This design was run with modified .lib files in place of the original ASAP7 PDK's. Gate delays, capacitances and power were changed (see the excerpt below), so these are not the results of the original ASAP7. The PDK's .lef, .gds and wire RC files are unchanged.

--- src/rtl/fu_completion_arbiter.sv ---
// Round-robin completion arbiter. It grants up to WB_PORTS of FU_COUNT functional units per
// cycle and forwards the granted instruction IDs, registered, to the ROB completion ports.
module fu_completion_arbiter #(
  parameter int unsigned FU_COUNT     = 4,
  parameter int unsigned WB_PORTS     = 2,
  parameter int unsigned INST_ID_BITS = 6,
  parameter int unsigned CNT_BITS     = 32
) (
  input  logic                         clk,
  input  logic                         rst,
  input  logic                         flush,
  input  logic [FU_COUNT-1:0]          fu_valid,
  input  logic [INST_ID_BITS-1:0]      fu_inst_id [FU_COUNT],
  output logic [FU_COUNT-1:0]          fu_ready,
  output logic [WB_PORTS-1:0]          rob_cpl_valid,
  output logic [INST_ID_BITS-1:0]      rob_cpl_inst_id [WB_PORTS],
  output logic [$clog2(FU_COUNT)-1:0]  rr_ptr,
  output logic [CNT_BITS-1:0]          contention_cycles
);

  localparam int unsigned PtrW = $clog2(FU_COUNT);

  logic [PtrW-1:0]         rr_ptr_q, rr_ptr_d;
  logic [WB_PORTS-1:0]     cpl_valid_q, cpl_valid_d;
  logic [INST_ID_BITS-1:0] cpl_id_q [WB_PORTS];
  logic [INST_ID_BITS-1:0] cpl_id_d [WB_PORTS];
  logic [CNT_BITS-1:0]     cnt_q, cnt_d;
  int unsigned             gnt_cnt;
  logic                    contended;

  // Scan FUs in rotating priority order starting at rr_ptr; the j-th grant lands on port j.
  always_comb begin
    fu_ready    = '0;
    cpl_valid_d = '0;
    cpl_id_d    = cpl_id_q;
    rr_ptr_d    = rr_ptr_q;
    gnt_cnt     = 0;
    if (!rst && !flush) begin
      for (int unsigned k = 0; k < FU_COUNT; k++) begin
        for (int unsigned i = 0; i < FU_COUNT; i++) begin
          if ((i == (32'(rr_ptr_q) + k) % FU_COUNT) && fu_valid[i] && (gnt_cnt < WB_PORTS)) begin
            fu_ready[i] = 1'b1;
            for (int unsigned j = 0; j < WB_PORTS; j++) begin
              if (j == gnt_cnt) begin
                cpl_valid_d[j] = 1'b1;
                cpl_id_d[j]    = fu_inst_id[i];
              end
            end
            gnt_cnt  = gnt_cnt + 1;
            rr_ptr_d = PtrW'((i + 1) % FU_COUNT);
          end
        end
      end
    end
  end

  always_comb begin
    contended = !flush && ($countones(fu_valid) > WB_PORTS);
    cnt_d     = cnt_q;
    if (contended && (cnt_q != '1)) begin
      cnt_d = cnt_q + 1'b1;
    end
  end

  always_ff @(posedge clk) begin
    if (rst) begin
      rr_ptr_q    <= '0;
      cpl_valid_q <= '0;
      for (int unsigned j = 0; j < WB_PORTS; j++) begin
        cpl_id_q[j] <= '0;
      end
      cnt_q       <= '0;
    end else begin
      rr_ptr_q    <= rr_ptr_d;
      cpl_valid_q <= cpl_valid_d;
      for (int unsigned j = 0; j < WB_PORTS; j++) begin
        cpl_id_q[j] <= cpl_id_d[j];
      end
      cnt_q       <= cnt_d;
    end
  end

  assign rob_cpl_valid     = cpl_valid_q;
  assign rob_cpl_inst_id   = cpl_id_q;
  assign rr_ptr            = rr_ptr_q;
  assign contention_cycles = cnt_q;

endmodule

--- config.mk ---
export PLATFORM = asap7
export DESIGN_NAME = fu_completion_arbiter
export DESIGN_NICKNAME = d
export VERILOG_FILES = /design/src/rtl/fu_completion_arbiter.sv
export SDC_FILE = /design/constraint.sdc
export NUM_CORES = 1
export LEC_CHECK = 0
export BUFFER_PORTS_ARGS = -buffer_cell BUFx2_ASAP7_75t_R
export CAP_MARGIN = 20
export CORE_ASPECT_RATIO = 0.5
export CORE_MARGIN = 1
export CORE_UTILIZATION = 50
export CORNER = TC
export DETAILED_ROUTE_END_ITERATION = 10
export PLACE_DENSITY = 0.85
export SETUP_SLACK_MARGIN = 40.0
export SYNTH_ARGS = -nofsm -noshare
export SYNTH_HDL_FRONTEND = slang
export SYNTH_SLANG_ARGS = --single-unit
export TC_NLDM_LIB_FILES = /design/modified/asap7sc7p5t_AO_RVT_TT_nldm_211120.lib /design/modified/asap7sc7p5t_INVBUF_RVT_TT_nldm_220122.lib /design/modified/asap7sc7p5t_OA_RVT_TT_nldm_211120.lib /design/modified/asap7sc7p5t_SIMPLE_RVT_TT_nldm_211120.lib /design/modified/asap7sc7p5t_SEQ_RVT_TT_nldm_220123.lib
--- constraint.sdc ---
# times in ps, capacitances in fF
create_clock -name clk -period 5260 [get_ports clk]
set_clock_uncertainty 5 [all_clocks]
set_input_delay 789 -clock clk [delete_from_list [all_inputs] [get_ports clk]]
set_output_delay 789 -clock clk [all_outputs]
set_load 0.5 [all_outputs]
--- asap7_excerpts/config.mk ---
# Some lines of asap7/config.mk
# The design's config.mk overrides what is set with ?=.
export DONT_USE_CELLS          = *x1p*_ASAP7* *xp*_ASAP7*
export DONT_USE_CELLS          += SDF* ICG*
export PLACE_DENSITY ?= 0.60
export MIN_ROUTING_LAYER       ?= M2
export MIN_CLK_ROUTING_LAYER   ?= M4
export MAX_ROUTING_LAYER       ?= M7
--- asap7_excerpts/tech.lef ---
# Some lines of asap7/lef/asap7_tech_1x_201209.lef
LAYER M1
  TYPE ROUTING ;
  DIRECTION VERTICAL ;
  PITCH 0.036 ;
  WIDTH 0.018 ;
END M1
LAYER M2
  TYPE ROUTING ;
  DIRECTION HORIZONTAL ;
  WIDTH 0.018 ;
  PITCH 0.045 0.036 ;
END M2
LAYER M3
  TYPE ROUTING ;
  DIRECTION VERTICAL ;
  PITCH 0.036 ;
  WIDTH 0.018 ;
END M3
LAYER M4
  TYPE ROUTING ;
  DIRECTION HORIZONTAL ;
  PITCH 0.048 ;
  WIDTH 0.024 ;
END M4
LAYER M5
  TYPE ROUTING ;
  DIRECTION VERTICAL ;
  PITCH 0.048 ;
  WIDTH 0.024 ;
END M5
LAYER M6
  TYPE ROUTING ;
  DIRECTION HORIZONTAL ;
  PITCH 0.064 ;
  WIDTH 0.032 ;
END M6
LAYER M7
  TYPE ROUTING ;
  DIRECTION VERTICAL ;
  PITCH 0.064 ;
  WIDTH 0.032 ;
  TYPE ROUTING ;
  DIRECTION VERTICAL ;
END M7
# Some lines of asap7/lef/asap7sc7p5t_28_R_1x_220121a.lef
SITE asap7sc7p5t
  CLASS CORE ;
  SIZE 0.054 BY 0.270 ;
END asap7sc7p5t
--- asap7_excerpts/setRC.tcl ---
# Some lines of asap7/setRC.tcl
# Resistance in kohm and capacitance in fF, per um of wire. Final timing uses extracted values instead.
set_layer_rc -layer M2 -resistance 4.62311E-02 -capacitance 1.84542E-01
set_layer_rc -layer M3 -resistance 3.63251E-02 -capacitance 1.53955E-01
set_layer_rc -layer M4 -resistance 2.03083E-02 -capacitance 1.89434E-01
set_layer_rc -layer M5 -resistance 1.93005E-02 -capacitance 1.71593E-01
set_layer_rc -layer M6 -resistance 1.18619E-02 -capacitance 1.76146E-01
set_layer_rc -layer M7 -resistance 1.25311E-02 -capacitance 1.47030E-01
set_wire_rc -signal -resistance 3.23151E-02 -capacitance 1.73323E-01
set_wire_rc -clock -resistance 5.13971E-02 -capacitance 1.44549E-01
--- asap7_excerpts/modified/cells.lib ---
/* modified .lib (not the original values) */
/* Excerpt of the modified library that the flow read. It holds, for a selection of cell families,
   the type with the most instances after synthesis (run 1). It also covers part of the worst setup
   path after synthesis (run 1). Some of that path's arcs have their delay table, with only the
   index points near the path's slews and loads. Where several tables fit an arc's edges, the
   slowest sets its delay; tables that set no delay on this path are left out. The other tables are
   samples, cut to their first index points. Units and nominal conditions, the same in each file,
   are given once. Everything else is left out. */
/* /design/modified/asap7sc7p5t_AO_RVT_TT_nldm_211120.lib (modified) */
library (asap7sc7p5t_AO_RVT_TT_nldm_211120) {
  delay_model : table_lookup;
  capacitive_load_unit (1,ff);
  leakage_power_unit : "1pW";
  time_unit : "1ps";
  voltage_unit : "1V";
  nom_voltage : 0.7;
  lu_table_template (delay_template_7x7_x1) {
    variable_1 : input_net_transition;
    variable_2 : total_output_net_capacitance;
  }
  cell (AO21x1_ASAP7_75t_R) {
    area : 0.08748;
    leakage_power () {
      value : 207.479;
    }
    pin (Y) {
      direction : output;
      function : "(A1 * A2) + (B)";
      max_capacitance : 46.08;
      timing () {
        related_pin : "A2";
        timing_sense : positive_unate;
        timing_type : combinational;
        cell_fall (delay_template_7x7_x1) {
          index_1 ("20, 40, 80");
          index_2 ("0.72, 1.44");
          values ( \
            "43.1764, 48.7482", \
            "52.3108, 58.1218", \
            "64.999, 71.0056" \
          );
        }
      }
    }
    pin (A1) {
      direction : input;
      capacitance : 0.43926;
    }
    pin (A2) {
      direction : input;
      capacitance : 0.450316;
    }
    pin (B) {
      direction : input;
      capacitance : 0.450882;
    }
  }
}
/* /design/modified/asap7sc7p5t_INVBUF_RVT_TT_nldm_220122.lib (modified) */
library (asap7sc7p5t_INVBUF_RVT_TT_nldm_211120) {
  lu_table_template (delay_template_7x7_x1) {
    variable_1 : input_net_transition;
    variable_2 : total_output_net_capacitance;
  }
  cell (BUFx2_ASAP7_75t_R) {
    area : 0.0729;
    leakage_power () {
      value : 170.532;
    }
    pin (Y) {
      direction : output;
      function : "A";
      max_capacitance : 92.16;
    }
    pin (A) {
      direction : input;
      capacitance : 0.448794;
    }
  }
  cell (BUFx3_ASAP7_75t_R) {
    area : 0.08748;
    pin (Y) {
      direction : output;
      function : "A";
      max_capacitance : 92.16;
      timing () {
        related_pin : "A";
        timing_sense : positive_unate;
        timing_type : combinational;
        cell_rise (delay_template_7x7_x1) {
          index_1 ("5, 10");
          index_2 ("2.88, 5.76");
          values ( \
            "21.6465, 26.7964", \
            "23.7938, 28.9406" \
          );
        }
      }
    }
    pin (A) {
      direction : input;
      capacitance : 0.528856;
    }
  }
  cell (INVx1_ASAP7_75t_R) {
    area : 0.04374;
    leakage_power () {
      value : 97.2017;
    }
    pin (Y) {
      direction : output;
      function : "!A";
      max_capacitance : 46.08;
      timing () {
        related_pin : "A";
        timing_sense : negative_unate;
        timing_type : combinational;
        cell_fall (delay_template_7x7_x1) {
          index_1 ("10, 20, 40");
          index_2 ("2.88, 5.76");
          values ( \
            "27.003, 43.9515", \
            "33.4911, 50.4085", \
            "44.7414, 63.7892" \
          );
        }
      }
    }
    pin (A) {
      direction : input;
      capacitance : 0.526939;
    }
  }
}
/* /design/modified/asap7sc7p5t_OA_RVT_TT_nldm_211120.lib (modified) */
library (asap7sc7p5t_OA_RVT_TT_nldm_211120) {
  lu_table_template (delay_template_7x7_x1) {
    variable_1 : input_net_transition;
    variable_2 : total_output_net_capacitance;
  }
  cell (OA21x2_ASAP7_75t_R) {
    area : 0.10206;
    leakage_power () {
      value : 186.713;
    }
    pin (Y) {
      direction : output;
      function : "(A1 * B) + (A2 * B)";
      max_capacitance : 92.16;
      timing () {
        related_pin : "B";
        timing_sense : positive_unate;
        timing_type : combinational;
        when : "(A1 * !A2)";
        cell_fall (delay_template_7x7_x1) {
          index_1 ("20, 40");
          index_2 ("1.44, 2.88");
          values ( \
            "35.2459, 39.962", \
            "44.8633, 49.7588" \
          );
        }
      }
    }
    pin (A1) {
      direction : input;
      capacitance : 0.637887;
    }
    pin (A2) {
      direction : input;
      capacitance : 0.672625;
    }
    pin (B) {
      direction : input;
      capacitance : 0.658552;
    }
  }
}
/* /design/modified/asap7sc7p5t_SIMPLE_RVT_TT_nldm_211120.lib (modified) */
library (asap7sc7p5t_SIMPLE_RVT_TT_nldm_211120) {
  lu_table_template (delay_template_7x7_x1) {
    variable_1 : input_net_transition;
    variable_2 : total_output_net_capacitance;
  }
  power_lut_template (power_template_7x7_x1) {
    variable_1 : input_transition_time;
    variable_2 : total_output_net_capacitance;
  }
  cell (AND2x2_ASAP7_75t_R) {
    area : 0.08748;
    pin (Y) {
      direction : output;
      function : "(A * B)";
      max_capacitance : 92.16;
      timing () {
        related_pin : "A";
        timing_sense : positive_unate;
        timing_type : combinational;
        cell_fall (delay_template_7x7_x1) {
          index_1 ("5, 10, 20, 40");
          index_2 ("1.44, 2.88, 5.76");
          values ( \
            "22.3909, 25.8988, 31.8549", \
            "24.332, 27.9481, 33.8186", \
            "28.47, 31.9553, 37.8655", \
            "35.9074, 39.4931, 45.4615" \
          );
        }
      }
    }
    pin (A) {
      direction : input;
      capacitance : 0.550992;
    }
    pin (B) {
      direction : input;
      capacitance : 0.600007;
    }
  }
  cell (AND3x1_ASAP7_75t_R) {
    area : 0.08748;
    leakage_power () {
      value : 127.965;
    }
    pin (Y) {
      direction : output;
      function : "(A * B * C)";
      max_capacitance : 46.08;
      internal_power () {
        related_pin : "C";
        rise_power (power_template_7x7_x1) {
          index_1 ("5, 10");
          index_2 ("0.72, 1.44, 2.88");
          values ( \
            "0.0971113, 0.101347, 0.105901", \
            "0.0939179, 0.0979599, 0.10254" \
          );
        }
      }
    }
    pin (A) {
      direction : input;
      capacitance : 0.672321;
    }
    pin (B) {
      direction : input;
      capacitance : 0.630437;
    }
    pin (C) {
      direction : input;
      capacitance : 0.629611;
    }
  }
  cell (FAx1_ASAP7_75t_R) {
    area : 0.20412;
    leakage_power () {
      value : 422.256;
    }
    pin (CON) {
      direction : output;
      function : "(!A * !B) + (!A * !CI) + (!B * !CI)";
      max_capacitance : 46.08;
      timing () {
        related_pin : "B";
        timing_sense : negative_unate;
        timing_type : combinational;
        when : "(!A * CI)";
        cell_rise (delay_template_7x7_x1) {
          index_1 ("20, 40, 80");
          index_2 ("1.44, 2.88, 5.76");
          values ( \
            "44.1026, 60.3296, 92.4088", \
            "53.0922, 69.3214, 101.476", \
            "69.276, 88.2808, 120.692" \
          );
        }
      }
    }
    pin (SN) {
      direction : output;
      function : "(A * B * !CI) + (A * !B * CI) + (!A * B * CI) + (!A * !B * !CI)";
      max_capacitance : 46.08;
    }
    pin (A) {
      direction : input;
      capacitance : 1.77215;
    }
    pin (B) {
      direction : input;
      capacitance : 1.93681;
    }
    pin (CI) {
      direction : input;
      capacitance : 1.44963;
    }
  }
  cell (NAND2x1_ASAP7_75t_R) {
    area : 0.08748;
    leakage_power () {
      value : 93.9726;
    }
    pin (Y) {
      direction : output;
      function : "(!A) + (!B)";
      max_capacitance : 46.08;
      timing () {
        related_pin : "B";
        timing_sense : negative_unate;
        timing_type : combinational;
        cell_fall (delay_template_7x7_x1) {
          index_1 ("40, 80, 160");
          index_2 ("0.72, 1.44, 2.88");
          values ( \
            "17.8071, 23.3209, 31.9706", \
            "22.0539, 29.5153, 41.4282", \
            "26.5929, 36.7364, 53.082" \
          );
        }
      }
      internal_power () {
        related_pin : "B";
        rise_power (power_template_7x7_x1) {
          index_1 ("5, 10, 20");
          index_2 ("0.72, 1.44");
          values ( \
            "0.174506, 0.181447", \
            "0.16764, 0.173079", \
            "0.160849, 0.164987" \
          );
        }
      }
    }
    pin (A) {
      direction : input;
      capacitance : 1.12881;
    }
    pin (B) {
      direction : input;
      capacitance : 1.12898;
    }
  }
  cell (NOR2x1_ASAP7_75t_R) {
    area : 0.08748;
    leakage_power () {
      value : 115.709;
    }
    pin (Y) {
      direction : output;
      function : "(!A * !B)";
      max_capacitance : 46.08;
      timing () {
        related_pin : "A";
        timing_sense : negative_unate;
        timing_type : combinational;
        cell_rise (delay_template_7x7_x1) {
          index_1 ("5, 10");
          index_2 ("0.72, 1.44, 2.88");
          values ( \
            "14.6239, 19.0447, 27.7537", \
            "16.9931, 21.4488, 30.2031" \
          );
        }
      }
    }
    pin (A) {
      direction : input;
      capacitance : 0.941278;
    }
    pin (B) {
      direction : input;
      capacitance : 0.956149;
    }
  }
  cell (OR3x1_ASAP7_75t_R) {
    area : 0.08748;
    leakage_power () {
      value : 210.415;
    }
    pin (Y) {
      direction : output;
      function : "(A) + (B) + (C)";
      max_capacitance : 46.08;
    }
    pin (A) {
      direction : input;
      capacitance : 0.573764;
    }
    pin (B) {
      direction : input;
      capacitance : 0.53647;
    }
    pin (C) {
      direction : input;
      capacitance : 0.536748;
    }
  }
  cell (OR4x1_ASAP7_75t_R) {
    area : 0.10206;
    pin (Y) {
      direction : output;
      function : "(A) + (B) + (C) + (D)";
      max_capacitance : 46.08;
      timing () {
        related_pin : "C";
        timing_sense : positive_unate;
        timing_type : combinational;
        cell_fall (delay_template_7x7_x1) {
          index_1 ("10, 20, 40");
          index_2 ("0.72, 1.44");
          values ( \
            "52.9416, 58.7627", \
            "55.8325, 61.6753", \
            "61.3499, 67.174" \
          );
        }
      }
    }
    pin (A) {
      direction : input;
      capacitance : 0.57829;
    }
    pin (B) {
      direction : input;
      capacitance : 0.535299;
    }
    pin (C) {
      direction : input;
      capacitance : 0.531344;
    }
    pin (D) {
      direction : input;
      capacitance : 0.550215;
    }
  }
  cell (XNOR2x2_ASAP7_75t_R) {
    area : 0.16038;
    leakage_power () {
      value : 236.537;
    }
    pin (Y) {
      direction : output;
      function : "(A * B) + (!A * !B)";
      max_capacitance : 92.16;
      timing () {
        related_pin : "A";
        timing_sense : positive_unate;
        timing_type : combinational;
        when : "B";
        cell_rise (delay_template_7x7_x1) {
          index_1 ("5, 10, 20");
          index_2 ("1.44, 2.88, 5.76");
          values ( \
            "24.3551, 28.4654, 35.524", \
            "25.6392, 29.7489, 36.809", \
            "28.1395, 32.2357, 39.2694" \
          );
        }
      }
    }
    pin (A) {
      direction : input;
      capacitance : 0.914296;
    }
    pin (B) {
      direction : input;
      capacitance : 0.883927;
    }
  }
}
/* /design/modified/asap7sc7p5t_SEQ_RVT_TT_nldm_220123.lib (modified) */
library (asap7sc7p5t_SEQ_RVT_TT_nldm_220123) {
  lu_table_template (delay_template_7x7) {
    variable_1 : input_net_transition;
    variable_2 : total_output_net_capacitance;
  }
  power_lut_template (passive_power_template_7x1) {
    variable_1 : input_transition_time;
  }
  cell (DFFHQNx1_ASAP7_75t_R) {
    area : 0.2916;
    leakage_power () {
      value : 328.524;
    }
    pin (QN) {
      direction : output;
      function : "IQN";
      max_capacitance : 46.08;
      timing () {
        related_pin : "CLK";
        timing_sense : non_unate;
        timing_type : rising_edge;
        cell_rise (delay_template_7x7) {
          index_1 ("5, 10, 20");
          index_2 ("0.72, 1.44");
          values ( \
            "45.479, 50.2057", \
            "47.153, 51.885", \
            "50.3135, 55.0469" \
          );
        }
      }
    }
    pin (CLK) {
      direction : input;
      capacitance : 0.536452;
      internal_power () {
        when : "(!D * !QN)";
        fall_power (passive_power_template_7x1) {
          index_1 ("5, 10, 20");
          values ( \
            "0.797633, 0.792863, 0.784663" \
          );
        }
      }
    }
    pin (D) {
      direction : input;
      capacitance : 0.631469;
    }
    ff (IQN,IQNN) {
      clocked_on : "CLK";
      next_state : "!D";
    }
  }
}
# results with the modified .lib
* Cells and area after synthesis (run 1), for the excerpt's cell types
** Cells by type
- INVx1 :: number 66, area 2.887 sq um
- BUFx2 :: number 50, area 3.645 sq um
- DFFHQNx1 :: number 48, area 13.997 sq um
- AND3x1 :: number 45, area 3.937 sq um
- NAND2x1 :: number 45, area 3.937 sq um
- OA21x2 :: number 38, area 3.878 sq um
- OR3x1 :: number 37, area 3.237 sq um
- AO21x1 :: number 36, area 3.149 sq um
- OR4x1 :: number 26, area 2.654 sq um
- AND2x2 :: number 23, area 2.012 sq um
- BUFx3 :: number 16, area 1.400 sq um
- NOR2x1 :: number 11, area 0.962 sq um
- XNOR2x2 :: number 8, area 1.283 sq um
- FAx1 :: number 7, area 1.429 sq um
- types not in the excerpt (27) :: number 193, area 24.057 sq um
- total :: number 649, area 72.463 sq um

* Worst setup path after synthesis (run 1), arc by arc
No wires, ideal clock.
** Start of the path
- Path type :: input port to output port
- Arrival at the input port :: 789.0 ps
** Arc by arc
- BUFx3 :: pins A->Y, edge in and out rise->rise, input transition 0.0 ps, load capacitance 4.92 fF, arc delay 23.2 ps, arrival at the output 812.2 ps
- BUFx2 :: pins A->Y, edge in and out rise->rise, input transition 22.7 ps, load capacitance 7.09 fF, arc delay 42.6 ps, arrival at the output 854.8 ps
- NAND2x1 :: pins B->Y, edge in and out rise->fall, input transition 42.4 ps, load capacitance 1.74 fF, arc delay 25.5 ps, arrival at the output 880.3 ps
- OA21x2 :: pins B->Y, edge in and out fall->fall, input transition 30.2 ps, load capacitance 1.71 fF, arc delay 41.0 ps, arrival at the output 921.3 ps
- AO21x1 :: pins A2->Y, edge in and out fall->fall, input transition 21.4 ps, load capacitance 0.45 fF, arc delay 41.7 ps, arrival at the output 963.1 ps
- BUFx2 :: pins A->Y, edge in and out fall->fall, input transition 15.3 ps, load capacitance 4.39 fF, arc delay 34.0 ps, arrival at the output 997.1 ps
- FAx1 :: pins B->CON, edge in and out fall->rise, input transition 23.5 ps, load capacitance 2.69 fF, arc delay 59.7 ps, arrival at the output 1056.8 ps
- FAx1 :: pins CON->SN, edge in and out rise->fall, input transition 100.2 ps, load capacitance 2.47 fF, arc delay 58.4 ps, arrival at the output 1115.2 ps
- BUFx3 :: pins A->Y, edge in and out fall->fall, input transition 93.7 ps, load capacitance 5.26 fF, arc delay 54.6 ps, arrival at the output 1169.9 ps
- INVx2 :: pins A->Y, edge in and out fall->rise, input transition 23.6 ps, load capacitance 4.23 fF, arc delay 34.1 ps, arrival at the output 1204.0 ps
- FAx1 :: pins B->SN, edge in and out rise->fall, input transition 42.6 ps, load capacitance 2.30 fF, arc delay 110.9 ps, arrival at the output 1314.9 ps
- BUFx3 :: pins A->Y, edge in and out fall->fall, input transition 78.8 ps, load capacitance 4.60 fF, arc delay 50.6 ps, arrival at the output 1365.5 ps
- AND4x1 :: pins D->Y, edge in and out fall->fall, input transition 21.4 ps, load capacitance 2.43 fF, arc delay 31.3 ps, arrival at the output 1396.8 ps
- OR5x1 :: pins C->Y, edge in and out fall->fall, input transition 21.9 ps, load capacitance 0.45 fF, arc delay 64.1 ps, arrival at the output 1460.9 ps
- BUFx2 :: pins A->Y, edge in and out fall->fall, input transition 21.6 ps, load capacitance 7.07 fF, arc delay 42.4 ps, arrival at the output 1503.3 ps
- FAx1 :: pins CI->SN, edge in and out fall->fall, input transition 34.2 ps, load capacitance 2.39 fF, arc delay 109.6 ps, arrival at the output 1613.0 ps
- BUFx2 :: pins A->Y, edge in and out fall->fall, input transition 96.9 ps, load capacitance 4.92 fF, arc delay 60.0 ps, arrival at the output 1673.0 ps
- OR4x1 :: pins C->Y, edge in and out fall->fall, input transition 29.0 ps, load capacitance 0.45 fF, arc delay 56.1 ps, arrival at the output 1729.1 ps
- BUFx2 :: pins A->Y, edge in and out fall->fall, input transition 19.4 ps, load capacitance 8.46 fF, arc delay 44.4 ps, arrival at the output 1773.5 ps
- AND2x2 :: pins A->Y, edge in and out fall->fall, input transition 39.7 ps, load capacitance 1.88 fF, arc delay 36.9 ps, arrival at the output 1810.4 ps
- AND2x2 :: pins A->Y, edge in and out fall->fall, input transition 13.7 ps, load capacitance 5.02 fF, arc delay 33.8 ps, arrival at the output 1844.2 ps
- NAND2x1 :: pins A->Y, edge in and out fall->rise, input transition 24.2 ps, load capacitance 0.97 fF, arc delay 24.9 ps, arrival at the output 1869.1 ps
- INVx1 :: pins A->Y, edge in and out rise->fall, input transition 29.0 ps, load capacitance 3.15 fF, arc delay 40.2 ps, arrival at the output 1909.3 ps
- OA21x2 :: pins A1->Y, edge in and out fall->fall, input transition 48.7 ps, load capacitance 0.50 fF, arc delay 49.6 ps, arrival at the output 1958.9 ps
** At the end point
- Arrival time :: 1958.9 ps
- Data required time :: 4466.0 ps
- Path slack :: 2507.1 ps

# results with the modified .lib
==> results of run 1 <==
-- layout by cell type, fill, tap and decap left out, drive strengths merged --
cell,instances
BUF,93
INV,75
DFFHQN,48
NAND2,46
AND3,46
OA21,38
OR3,37
AO21,36
OR4,26
OA211,25
AND2,23
AO221,23
AO32,20
AND4,19
OR2,16
OAI21,14
NOR2,12
OR5,11
OA22,11
AOI21,10
OAI22,10
XNOR2,8
FA,7
AOI211,6
AO22,3
AND5,3
OA222,2
NAND3,1
NOR3,1
MAJ,1
AO211,1
OA221,1
CKINVDC,1
-- path summary, 6_finish.rpt --
kind                          from                    end
max                    fu_valid[3]            fu_ready[2]
min reg2reg  contention_cycles[31]  contention_cycles[31]
min          contention_cycles[31]  contention_cycles[31]
max reg2reg              rr_ptr[1]    rob_cpl_inst_id[10]
-- flip-flops by register name, indices dropped and copies added, names as in the netlist --
signal	cells
rob_cpl_inst_id	12
rob_cpl_valid	2
rr_ptr	2
contention_cycles	32
-- critical path: cells and delay by family --
| family | cells | cell delay (ps) |
|---|---|---|
| and+or+nand+nor | 4 | 290 |
| adders and majority gates | 4 | 501 |
| buffers and inverters | 7 | 371 |
| AOI/OAI and AO/OA | 4 | 241 |
-- per-layer routing --
layer,GRT usage,share of wire,vias up
M1,-,-,2402
M2,0.232,0.29,3405
M3,0.227,0.47,754
M4,0.0440,0.18,135
M5,0.0328,0.052,2
M6,0,0.00053,0
M7,0,0,-
-- kinds of logic after synthesis --
kind of cell             share of synthesized area
AO/OA/AOI/OAI                                0.328
XOR/XNOR                                    0.0177
adder cells (fa/ha/maj)                     0.0215
buffers and inverters                        0.128
flip-flops                                   0.193
AND/OR/NAND/NOR                              0.312
-- stage by stage --
stage          total power [uW]  utilization  setup WS [ps]  hold WS, ps  area [um^2]
4_1_cts                     102        0.534           2290         65.0         75.8
2_1_floorplan              90.4            -           2507         59.0         72.5
3_3_place_gp               94.6        0.527           2313         62.5         74.8
3_5_place_dp               95.5        0.527           2290         66.1         74.8
6_report                    103        0.534           2262         64.3         75.8
5_1_grt                     106        0.534           2221         69.2         75.8
-- cell type report --
| class | count | share of cell area |
|---|---|---|
| Multi-Input combinational cell | 457 | 0.649 |
| Sequential cell | 48 | 0.185 |
| Timing Repair Buffer | 88 | 0.0858 |
| Inverter | 73 | 0.0437 |
| Tap cell | 62 | 0.0238 |
| Clock buffer | 5 | 0.00673 |
| Clock inverter | 3 | 0.00654 |
-- where the power goes --
| part | switching [uW] | internal [uW] | total (uW) | leakage, uW |
|---|---|---|---|---|
| Clock | 4.14 | 2.60 | 6.75 | 0.00153 |
| Combinational | 40.4 | 36.2 | 76.7 | 0.0830 |
| Sequential | 0.803 | 18.8 | 19.7 | 0.0151 |
| Total | 45.4 | 57.7 | 103 | 0.0997 |
==> results by group, run 1 <==
Timing
  • RSZ-0062 raised after global routing: no
  • Slew @ Worst Pin: 276 ps
  • Final TNS setup: 0 ps
  • Setup violators final: 0
  • Fin crit share: 0.570
  • Tmin final: about 3000 ps
  • Slew margin rel.: 0.136
  • Fmax achieved: 334 MHz
  • Final hold vios: 0
  • Max-slew violations: 0

Logic synthesis
  • Syn_area_per_cell: 0.112 um^2
  • Commonest cells in the netlist: 66 x INVx1, 50 x BUFx2, 48 x DFFHQNx1
  • Largest cells by area after synthesis: DFFHQNx1 19%, AND3x1 5.4%, NAND2x1 5.4%
  • Largest area contributor in the netlist: DFFHQNx1
  • Syn nets: 687
  • Seq/Total Area, Yosys: 0.193
  • Most common cell in the netlist: INVx1
  • Register bit total from synthesis: 48
  • Yosys warnings: 1
  • Primary FF master, synth: DFFHQNx1
  • Post-Syn Area: 72.5 um^2
  • Post-synth top area share: 0.193
  • Post-Syn Instances: 649
  • Distinct cells, synth: 41
  • Async S/R FF share, synth: 0

CTS
  • CTS Sinks: 48
  • CTS tree: built
  • CTS resizes: 0
  • Num CTS Buffers: 5
  • Worst-skew pair later-pin latency: 74 ps
  • Setup bufs post-CTS: 0
  • CTS clk-pin slew, worst paths: 39 ps
  • Post-CTS Hold Buffers: 0
  • Htree depth: 2
  • Root Driver: BUFx4
  • CTS max path bufs: 2

Route
  • Via Count: about 6700
  • M4 WL: approximately 350 um
  • Iter 0 DRT Violations: ~230
  • WL per Instance: roughly 2.6 um
  • Drc violations: 0
  • M3 wire length: 891 um
  • Routed length on M2: 559 um
  • Vias per cell: 9.10
  • Pre-Repair DR Iteration Count: 6
  • DRT antenna net count: 0
  • Routed WL: 1900 um

Setup path
  • Most frequent CP cell: FAx1
  • CP peak stage delay: 211 ps
  • Critical path, cell by cell: BUFx2 > INVx1 > OA21x2 > AO21x1 > FAx1 > BUFx3 > INVx2 > FAx1 > BUFx3 > AND4x1 > OR5x1 > FAx1 > BUFx3 > FAx1 > NAND2x1 > AND3x2 > OA211x2 > OA21x2 > BUFx2
  • R2R depth: 24
  • Reg2Reg Setup Slack: ~3400 ps
  • CP required: approximately 4500 ps
  • CP startpoint kind: primary input
  • Kind of critical path: in -> out
  • Maximum fanout along the worst path: 28
  • Arr. time, crit path: 2204 ps
  • Slowest CP cell: FAx1
  • CP endpoint kind: output port

Finish
  • Layout Cells excl Fill: ~740
  • Diodes inserted: 0
  • Area occupied by multi-input gates: 49.2 um^2
  • Fillers: 765
  • Layout cell share with drive strength beyond 1: 0.347
  • Register area: 14.0 um^2
  • Syn-to-layout area delta: 4.63%
  • Nets@finish: approximately 700

Floorplanning
  • # IOs: 83
  • Core area: ~140 um^2
  • Row cnt: 31
  • Die ar.: around 200 um^2
  • Initial Util: 0.511
  • Chip Height: 10.5 um
  • Die Width: 19.0 um

GRT
  • Largest net degree at the start of global routing: 42
  • First-pass GRT wire length: 2910 um
  • Total grt overflow: 0
  • Vias in the first global route: 5962
  • Total global-route track usage: 0.110

Worst hold path
  • Hold Crit Class: reg -> reg
  • Hold depth: 1

Power
  • LEAKAGE: 0.0997 uW
  • Power per cell area: 1360 nW/um^2
  • Worst IR drop on VDD: 0.000374 V

Outcome
  • Status: completed

Job
  • Max cap viols: 0

Place
  • DP HPWL: 1440 um
  • Port buffer count: 82
  • RePlAce Congestion: 0.667
  • Placed Cells incl. Taps: 728
Note: power is estimated with default switching activity, not from simulation.
==> inputs of run 2 (changes only) <==
Clock period 5260 ps to 2860 ps, I/O delays scaled along.
# results with the modified .lib
==> results by group, run 2 (synthesis gave the netlist of run 1 again) <==
Route
  • Via Count: 6579
  • Routed WL: 1880 um
  • DRT antenna net count: 0
  • M4 WL: 325 um
  • Routed length on M2: 587 um
  • M3 wire length: 870 um
  • Iter 0 DRT Violations: 294
  • Vias per cell: 8.94
  • WL per Instance: 2.55 um
  • Drc violations: 0
  • Pre-Repair DR Iteration Count: 5

Setup path
  • Maximum fanout along the worst path: 28
  • Kind of critical path: in -> out
  • Critical path, cell by cell: BUFx2 > INVx1 > OA21x2 > AO21x1 > FAx1 > BUFx3 > INVx2 > FAx1 > BUFx3 > AND4x1 > OR5x1 > FAx1 > BUFx3 > FAx1 > NAND2x1 > AND3x2 > OA211x2 > OA21x2 > BUFx2
  • Most frequent CP cell: FAx1
  • CP startpoint kind: primary input
  • CP endpoint kind: output port
  • CP required: 2426 ps
  • Slowest CP cell: FAx1
  • Arr. time, crit path: 1848 ps
  • CP peak stage delay: around 210 ps

GRT
  • Largest net degree at the start of global routing: 42
  • Total grt overflow: 0
  • First-pass GRT wire length: 2940 um
  • Vias in the first global route: approximately 5900
  • Total global-route track usage: 0.111

Power
  • Worst IR drop on VDD: 0.000639 V
  • LEAKAGE: 0.0997 uW
  • Power per cell area: 2490 nW/um^2

Place
  • RePlAce Congestion: 0.654
  • Port buffer count: 82
  • DP Area: 74.8 um^2
  • DP HPWL: 1430 um

Finish
  • Final Instance Area: 75.8 um^2
  • Syn-to-layout area delta: 4.63%
  • Util after Layout: 0.534
  • Layout cell share with drive strength beyond 1: 0.347
  • Nets@finish: a little over 700
  • Diodes inserted: 0
  • Max reg flops: 32
  • Commonest non-fill, non-tap cell in the layout: BUFx2
  • Fillers: 740
  • Leading cell types in the layout, fill and taps excluded: 82 x BUFx2, 65 x INVx1, 48 x DFFHQNx1

Timing
  • Slew margin rel.: 0.129
  • RSZ-0062 raised after global routing: no
  • Setup violators final: 0
  • Tmin final: 2282 ps
  • Final hold vios: 0
  • Max-slew violations: 0
  • Final TNS setup: 0 ps
  • Slew @ Worst Pin: 279 ps
  • Fin crit share: 0.798
  • Fmax achieved: 438 MHz
  • Hold WS: approximately 63 ps

CTS
  • Num CTS Buffers: 5
  • Htree depth: 2
  • Post-CTS Hold Buffers: 0
  • CTS resizes: 0
  • Setup bufs post-CTS: 0
  • Root Driver: BUFx4
  • Worst-skew pair later-pin latency: 73 ps
  • CTS clk-pin slew, worst paths: 37 ps
  • CTS Sinks: 48
  • CTS max path bufs: 2
  • CTS tree: built

Outcome
  • Status: completed

Floorplanning
  • Die ar.: 200 um^2
  • Row cnt: 31
  • Core area: 142 um^2
  • Initial Util: 0.511
  • # IOs: 83
  • Die Width: ~19 um
  • Chip Height: 10.5 um

Job
  • Max cap viols: 0

Worst hold path
  • Hold Crit Class: reg -> reg
## run 2: worst max-delay path, delay by kind of cell
kind | cells | cell delay (ps)
AND/OR/NAND/NOR | 4 | 288
AO/OA/AOI/OAI | 4 | 241
buffers and inverters | 7 | 369
adder cells (fa/ha/maj) | 4 | 508
## run 2: worst paths after layout
path | startpoint | end | slack (ps) | cells after the start
max | fu_valid[3] | fu_ready[2] | 578 | 19
min | contention_cycles[31] | contention_cycles[31] | 63 | 1
max reg2reg | rr_ptr[1] | rob_cpl_inst_id[10] | 1034 | 24
min reg2reg | contention_cycles[31] | contention_cycles[31] | 63 | 1
## run 2: stage by stage
step,total power [uW],std cells,worst slack [ps]
after floorplan,166,649,827
after global placement,174,728,641
after detailed placement,175,728,608
after global routing,194,736,515
after CTS,187,736,604
final,189,736,578
## run 2: layout make-up
| type | count | area, um^2 | area share |
|---|---|---|---|
| timing repair buffer | 88 | 6.50 | 0.0858 |
| inverter | 73 | 3.31 | 0.0437 |
| sequential | 48 | 14.0 | 0.185 |
| clock buffer | 5 | 0.510 | 0.00673 |
| tap | 62 | 1.81 | 0.0238 |
| clock inverter | 3 | 0.496 | 0.00654 |
| multi-input combinational | 457 | 49.2 | 0.649 |
## run 2: per-layer routing
metal	global-route usage	share of wire
M5	0.0356	0.050
M7	0	0
M2	0.247	0.31
M4	0.0299	0.17
M6	0	0
M3	0.227	0.46
## run 2: where the power goes
part | switching, uW | total, uW | internal, uW
sequential | 1.45 | 36.1 | 34.7
clock | 7.51 | 12.3 | 4.78
combinational | 73.9 | 141 | 66.6
==> inputs of run 3 (changes only) <==
Clock period 2860 ps to 2160 ps, I/O delays scaled along.
# results with the modified .lib
==> results by group, run 3 (synthesis gave the netlist of run 1 again) <==
Outcome
  • Status: completed

Finish
  • Layout Cells excl Fill: 737
  • Final Instance Area: 75.9 um^2
  • Area occupied by multi-input gates: 49.2 um^2
  • Leading cell types in the layout, fill and taps excluded: 82 x BUFx2, 65 x INVx1, 48 x DFFHQNx1
  • Nets@finish: 712
  • Max reg flops: 32
  • Fillers: 747
  • Diodes inserted: 0
  • Commonest non-fill, non-tap cell in the layout: BUFx2
  • Syn-to-layout area delta: 4.75%
  • Layout cell share with drive strength beyond 1: 0.348
  • Register area: 14.0 um^2

GRT
  • Layer carrying the most global-route usage: M2
  • Vias in the first global route: roughly 6000
  • GR Util M3: 0.225
  • First-pass GRT wire length: 2940 um
  • M2 Usage GRT: 0.244
  • Total grt overflow: 0
  • Largest net degree at the start of global routing: 42
  • M4 Resource Use GR: 0.0403
  • Total global-route track usage: 0.111

Place
  • RePlAce Congestion: 0.671
  • Placed Cells incl. Taps: roughly 730
  • DP HPWL: 1430 um
  • Place WS: 155 ps
  • Port buffer count: 82
  • DP Area: 74.9 um^2

Route
  • Pre-Repair DR Iteration Count: 4
  • DRT antenna net count: 0
  • Routed WL: between 1500 and 2000 um
  • WL per Instance: 2.57 um
  • Iter 0 DRT Violations: 195
  • Vias per cell: 9.14
  • Via Count: 6739
  • Drc violations: 0

Floorplanning
  • Row cnt: 31
  • Core area: 142 um^2
  • Die Width: 19.0 um
  • # IOs: 83
  • Chip Height: 10.5 um
  • Die ar.: 200 um^2
  • Initial Util: 0.511

CTS
  • Num CTS Buffers: 5
  • Worst-skew pair later-pin latency: between 70 and 80 ps
  • CTS max path bufs: 2
  • Post-CTS Hold Buffers: 0
  • Setup bufs post-CTS: 0
  • Htree depth: 2
  • CTS Sinks: 48
  • CTS resizes: 0
  • CTS tree: built
  • Root Driver: BUFx4
  • CTS clk-pin slew, worst paths: 37 ps

Power
  • Power per cell area: about 3300 nW/um^2
  • LEAKAGE: 0.0998 uW
  • Combinational share of power: 0.746
  • Sw frac: 0.435
  • Power consumption: between 200 and 300 uW
  • P_sw: 110 uW
  • Part of the power in the clock network: 0.064
  • Worst IR drop on VDD: 0.000916 V
  • Int Pwr: 142 uW
  • Sequential Power Share: 0.190

Setup path
  • Kind of critical path: in -> reg
  • Arr. time, crit path: 2020 ps
  • CP endpoint kind: flip-flop
  • CP required: 2215 ps
  • CP startpoint kind: primary input
  • Maximum fanout along the worst path: 28

Timing
  • Fin crit share: 0.910
  • Slew margin rel.: 0.229
  • Setup violators final: 0
  • Setup ws final: just under 200 ps
  • Max-slew violations: 0
  • Fmax achieved: 509 MHz
  • RSZ-0062 raised after global routing: no
  • Final hold vios: 0
  • Final TNS setup: 0 ps
  • Slew @ Worst Pin: 247 ps
  • Tmin final: 1966 ps

Worst hold path
  • Hold Crit Class: reg -> reg

Job
  • Max cap viols: 0
## run 3: cell types whose count changed in the layout (fill, tap and decap cells not counted)
cell	previous run	this run
BUFx3	6	7
## run 3: area by class of cell
class,instances,share of cell area
Multi-Input combinational cell,457,0.648
Sequential cell,48,0.184
Timing Repair Buffer,89,0.0868
Inverter,73,0.0436
Tap cell,62,0.0238
Clock buffer,5,0.00672
Clock inverter,3,0.00653
## run 3: routing by layer
metal | share of wire | wire [um]
M7 | 0 | 0
M2 | 0.30 | 572
M6 | 0.0021 | 4
M5 | 0.046 | 87
M4 | 0.18 | 336
M3 | 0.47 | 890
## run 3: stage by stage
stage	util	hold slack (ps)
global placement	0.528	62.4
CTS	0.535	64.9
global route	0.535	68.6
floorplan	-	59.0
detailed placement	0.528	65.8
finish	0.535	65.6
## run 3: power by group through the flow
| stage | sequential [uW] | clock [uW] | combinational [uW] |
|---|---|---|---|
| after floorplan | 49.5 | 0 | 171 |
| after global placement | 49.7 | 0 | 183 |
| after detailed placement | 49.6 | 0 | 184 |
| after CTS | 47.9 | 16.4 | 185 |
| after global routing | 48.1 | 17.1 | 194 |
| final | 47.9 | 16.2 | 188 |
## run 3: path summary, 6_finish.rpt
kind | slack, ps | cells after the start | to | start
max | 194 | 25 | rob_cpl_inst_id[10] | fu_valid[3]
min | 66 | 1 | contention_cycles[31] | contention_cycles[31]
max reg2reg | 437 | 25 | rob_cpl_inst_id[10] | rr_ptr[1]
min reg2reg | 66 | 1 | contention_cycles[31] | contention_cycles[31]
## run 3: worst max-delay path: stages
cell,delay (ps)
BUFx2,64
INVx1,93
OA21x2,78
AO21x1,73
FAx1,131
BUFx3,51
INVx2,41
FAx1,70
BUFx3,44
AND4x1,37
OR5x1,114
FAx1,97
BUFx3,50
OR4x1,108
AND2x2,55
AND2x2,36
NAND2x1,27
INVx1,45
FAx1,130
OR5x1,131
NAND2x1,44
OA21x2,54
OA211x2,48
OA21x2,37
OR3x1,25
